File: config.mk
export PLATFORM = ihp-sg13g2
export DESIGN_NAME = goal_floor
export DESIGN_NICKNAME = d
export VERILOG_FILES = /design/src/rtl/goal_floor.sv
export SDC_FILE = /design/constraint.sdc
export NUM_CORES = 1
export LEC_CHECK = 0
export BUFFER_PORTS_ARGS = -buffer_cell sg13g2_buf_2
export CAP_MARGIN = 20
export CORE_AREA = 18 18 81 84
export CTS_BUF_LIST = sg13g2_buf_8 sg13g2_buf_16
export CTS_CLUSTER_DIAMETER = 30
export CTS_CLUSTER_SIZE = 7
export DETAILED_ROUTE_END_ITERATION = 8
export DIE_AREA = 0 0 99 102
export PLACE_DENSITY_LB_ADDON = 0.08
export SKIP_CTS_REPAIR_TIMING = 1
export SYNTH_ARGS = -nofsm -noshare
export SYNTH_HDL_FRONTEND = slang
export SYNTH_SLANG_ARGS = --single-unit
File: constraint.sdc
create_clock -name clk -period 0.8 [get_ports clk]
set_input_delay 0.16 -clock clk [delete_from_list [all_inputs] [get_ports clk]]
set_output_delay 0.16 -clock clk [all_outputs]
set_load 0.02 [all_outputs]
File: src/rtl/goal_floor.sv
// Elevator goal-floor selector.
// While the car is stopped at a valid floor with at least one request lamp lit,
// the next goal floor is chosen and registered on gf. Otherwise the previous goal is held.
module goal_floor #(
   parameter logic [1:0] labelF1 = 2'b00,
   parameter logic [1:0] labelF2 = 2'b01,
   parameter logic [1:0] labelF3 = 2'b10
) (
   input  logic       clk,
   input  logic       rst_n,
   input  logic [1:0] floor,
   input  logic       led1,
   input  logic       led2,
   input  logic       led3,
   input  logic       moving,
   output logic [1:0] gf
);

   // Floor position 1..3; 0 marks a code that matches none of the labels.
   // Positions are used for distance so that non-default label codes work.
   function automatic logic [1:0] floor_index(input logic [1:0] code);
      logic [1:0] idx;
      idx = 2'd0;
      if (code == labelF1)
         idx = 2'd1;
      else if (code == labelF2)
         idx = 2'd2;
      else if (code == labelF3)
         idx = 2'd3;
      return idx;
   endfunction

   // Pick the target position: the current floor first, then the nearest lit floor.
   // At F2 with F1 and F3 both lit, the lower floor wins the tie.
   // The caller guarantees that at least one lamp is lit.
   function automatic logic [1:0] select_index(input logic [1:0] idx,
                                               input logic       l1,
                                               input logic       l2,
                                               input logic       l3);
      logic [1:0] sel;
      sel = idx;
      case (idx)
         2'd1:    sel = l1 ? 2'd1 : (l2 ? 2'd2 : 2'd3);
         2'd2:    sel = l2 ? 2'd2 : (l1 ? 2'd1 : 2'd3);
         2'd3:    sel = l3 ? 2'd3 : (l2 ? 2'd2 : 2'd1);
         default: sel = idx;
      endcase
      return sel;
   endfunction

   // Map a floor position back to its label code.
   function automatic logic [1:0] index_label(input logic [1:0] idx);
      logic [1:0] lbl;
      case (idx)
         2'd2:    lbl = labelF2;
         2'd3:    lbl = labelF3;
         default: lbl = labelF1;
      endcase
      return lbl;
   endfunction

   logic [1:0] cur_idx;
   logic       decide;
   logic [1:0] gf_next;

   // Next-goal computation: hold unless stopped at a valid floor with a lamp lit.
   always_comb begin
      cur_idx = floor_index(floor);
      decide  = !moving && (cur_idx != 2'd0) && (led1 || led2 || led3);
      gf_next = gf;
      if (decide)
         gf_next = index_label(select_index(cur_idx, led1, led2, led3));
   end

   // Goal register: asynchronous reset to floor 1, otherwise loads the next goal each edge.
   always_ff @(posedge clk or negedge rst_n) begin
      if (!rst_n)
         gf <= labelF1;
      else
         gf <= gf_next;
   end

endmodule

==> results.py <==
metrics = {
    "placement": {
        "placement.cell_area_um2": 330.2,
        "hpwl_um": 586.5,
        "numPlacedInstances": 25,
        "place.gp.congestion": 0.4780,
        "io_buffers": 9,
    },
    "global_routing": {
        "vias_in_the_first_global_route": 177,
        "number_of_antenna_violations_at_the_first_check_in_global_routing": 0,
        "grt.overflow.total": 0,
        "maximum_number_of_pins_on_one_net_before_global_route_repair": 5,
        "grt_use_total_pct": 1.074,
        "grt_first_pass_wirelength_um": 943,
    },
    "sta": {
        "layout_worst_path_cycle_share_pct": 75.93,
        "fin_max_slew_vios": 0,
        "period_minus_slack_ns": 0.6075,
        "grt_setup_unrepaired": "no",
        "final-setup-viol-count": 0,
        "max_slew.worst_pin.slew_ns": 0.1301,
        "clock-skew-final_ns": 0,
        "fanout_violations": 0,
        "timing_hold_violations_final": 0,
        "slew-limit-headroom_pct": 94.81,
        "fin_setup_tns_ns": 0,
        "max_freq_mhz": 1646,
    },
    "critical_path": {
        "timing.rr.end": "gf[1]",
        "cp_data_arrival_time_ns": 0.59,
        "r2r-start": "gf[1]",
        "timing.reg2reg.worst_path_depth": 2,
        "critical_path_class": "in2reg",
        "worst-path-max-fanout": 3,
        "end_kind": "flip-flop",
        "critical_path_required_ns": 0.78,
        "reg2reg_slack_ns": 0.29,
        "critical_path.startpoint_type": "primary input",
    },
    "die": {
        "floorplan.initialDensity_pct": 6.199,
        "ios": 10,
        "vert_die_dim_um": 102,
        "core_um2": 4010,
        "die_width_um": 99,
        "placementRows": 17,
        "well_tap_count": 0,
        "overall_die_area_um2": 10100,
    },
    "cts": {
        "cts.root.buffer_cell": "sg13g2_buf_8",
        "number_of_clock_buffers_inserted_by_tritoncts": 3,
        "tritoncts": "built",
        "cts_htree_levels": 1,
        "clk_transition_reported_paths_ns": 0.02,
        "cts.sinks": 2,
        "cts_max_path_buffers": 2,
        "clock_latency_ns": 0.12,
    },
    "routing": {
        "drt_iter0_markers": 8,
        "drtAntennaViolNets": 0,
        "wl_metal3_um": 509,
        "wl_um": 724,
        "detail_route.wirelength.metal2_um": 212,
        "dr_total_vias": 155,
        "dr_wl_metal4_um": 2,
        "dr.pass1.iters": 3,
        "avgViaCountPerCell": 5.536,
        "drt_drc_violations_left": 0,
        "wl_per_cell_um": 25.86,
    },
    "pwr": {
        "worst_vdd_drop_mv": 0.8293,
        "power_density_nw_per_um2": 1365,
        "design_power_total_w": 0.0005474,
        "cellLeakagePower_nw": 226.9,
    },
    "synthesis": {
        "post_synth_inst_count": 16,
        "postSynthNetCount": 24,
        "synth_seq_area_share_pct": 39.42,
        "synthesized_area_per_cell_um2": 15.54,
        "mappedNetlistArea_um2": 248.6,
        "synth.yosys.warnings": 1,
        "synth-seq-cells": 2,
        "synth.distinct_cells": 10,
    },
    "finish": {
        "final_cells": 28,
        "design_area_um2": 401.0,
        "final_net_count": 38,
        "num_antenna_cells": 0,
        "max_flop_register": "gf",
        "final_core_util_pct": 10.00,
        "biggestRegsByFlops": "gf (2)",
        "number_of_flip_flops_under_the_largest_register_name": 2,
        "fraction_of_layout_cells_with_a_size_suffix_above_1_pct": 50.00,
        "synthToLayoutAreaGrowth_pct": 61.31,
    },
    "flow_run": {
        "drv.max_cap_violation_count": 0,
    },
    "status": {
        "outcome": "finished clean",
    },
    "worst_hold_path": {
        "timing.hold.worst.class": "in2async",
    },
}
-- worst max-delay path by stage --
stage / start / depth (start not counted) / to
2_1_floorplan: floor[1] / 3 / gf[1]
3_3_place_gp: floor[1] / 4 / gf[1]
3_5_place_dp: floor[1] / 4 / gf[1]
4_1_cts: floor[1] / 4 / gf[1]
5_1_grt: floor[1] / 4 / gf[1]
6_report: floor[1] / 4 / gf[1]
-- critical path: stages --
cell and delay [ns]:
sg13g2_buf_2 0.07, sg13g2_a21o_1 0.13, sg13g2_nor2b_1 0.09, sg13g2_nor4_2 0.13
-- cell type report --
cell class | instances | area, um2
Clock buffer | 3 | 70.76
Multi-Input combinational cell | 14 | 150.6
Timing Repair Buffer | 9 | 81.65
Fill cell | 309 | 3609
Sequential cell | 2 | 97.98
-- report_power, final --
group	switching (W)	total [W]	internal (W)
clock network	0.0000592	0.000333	0.000274
registers	0.00000496	0.000156	0.000151
logic	0.0000290	0.0000586	0.0000296
total	0.0000931	0.000547	0.000454
-- cells in the mapped netlist --
master,instances,area (um2)
sg13g2_nor3_1,3,27.22
sg13g2_a21o_1,1,12.70
sg13g2_nor2_1,2,14.52
sg13g2_nand2b_1,1,9.072
sg13g2_or2_1,1,9.072
sg13g2_nor4_2,1,21.77
sg13g2_o21ai_1,2,18.14
sg13g2_mux2_2,1,19.96
sg13g2_dfrbpq_1,2,97.98
sg13g2_nor2b_1,2,18.14
-- cell families after synthesis --
group | after synthesis | share of synthesized area, %
simple gates | 10 | 40.15
compound gates | 3 | 12.41
mux | 1 | 8.029
flops | 2 | 39.42
-- cells in the final DEF, fill, tap and decap left out, drive strengths merged --
master	n
dfrbpq	2
mux2	1
nor2	2
nand2b	1
nor3	3
a21o	1
nor2b	2
o21ai	2
buf	12
or2	1
nor4	1
-- metrics by stage --
stage	hold WS (ns)	setup slack, ns
3_5_place_dp	0.3123	0.07557
6_report	0.2128	0.1925
3_3_place_gp	0.3038	0.07359
4_1_cts	0.2110	0.1933
2_1_floorplan	0.2570	0.2007
5_1_grt	0.2112	0.1764
-- metal layers --
metal / GRT usage (%) / share of wire [%] / up-vias
Metal3: 2.490 / 70 / 2
Metal2: 1.693 / 29 / 70
Metal4: 0 / 0.28 / 0
Metal1: - / - / 83
Metal5: 0 / 0 / -
Power figures use the tool's default switching activity.
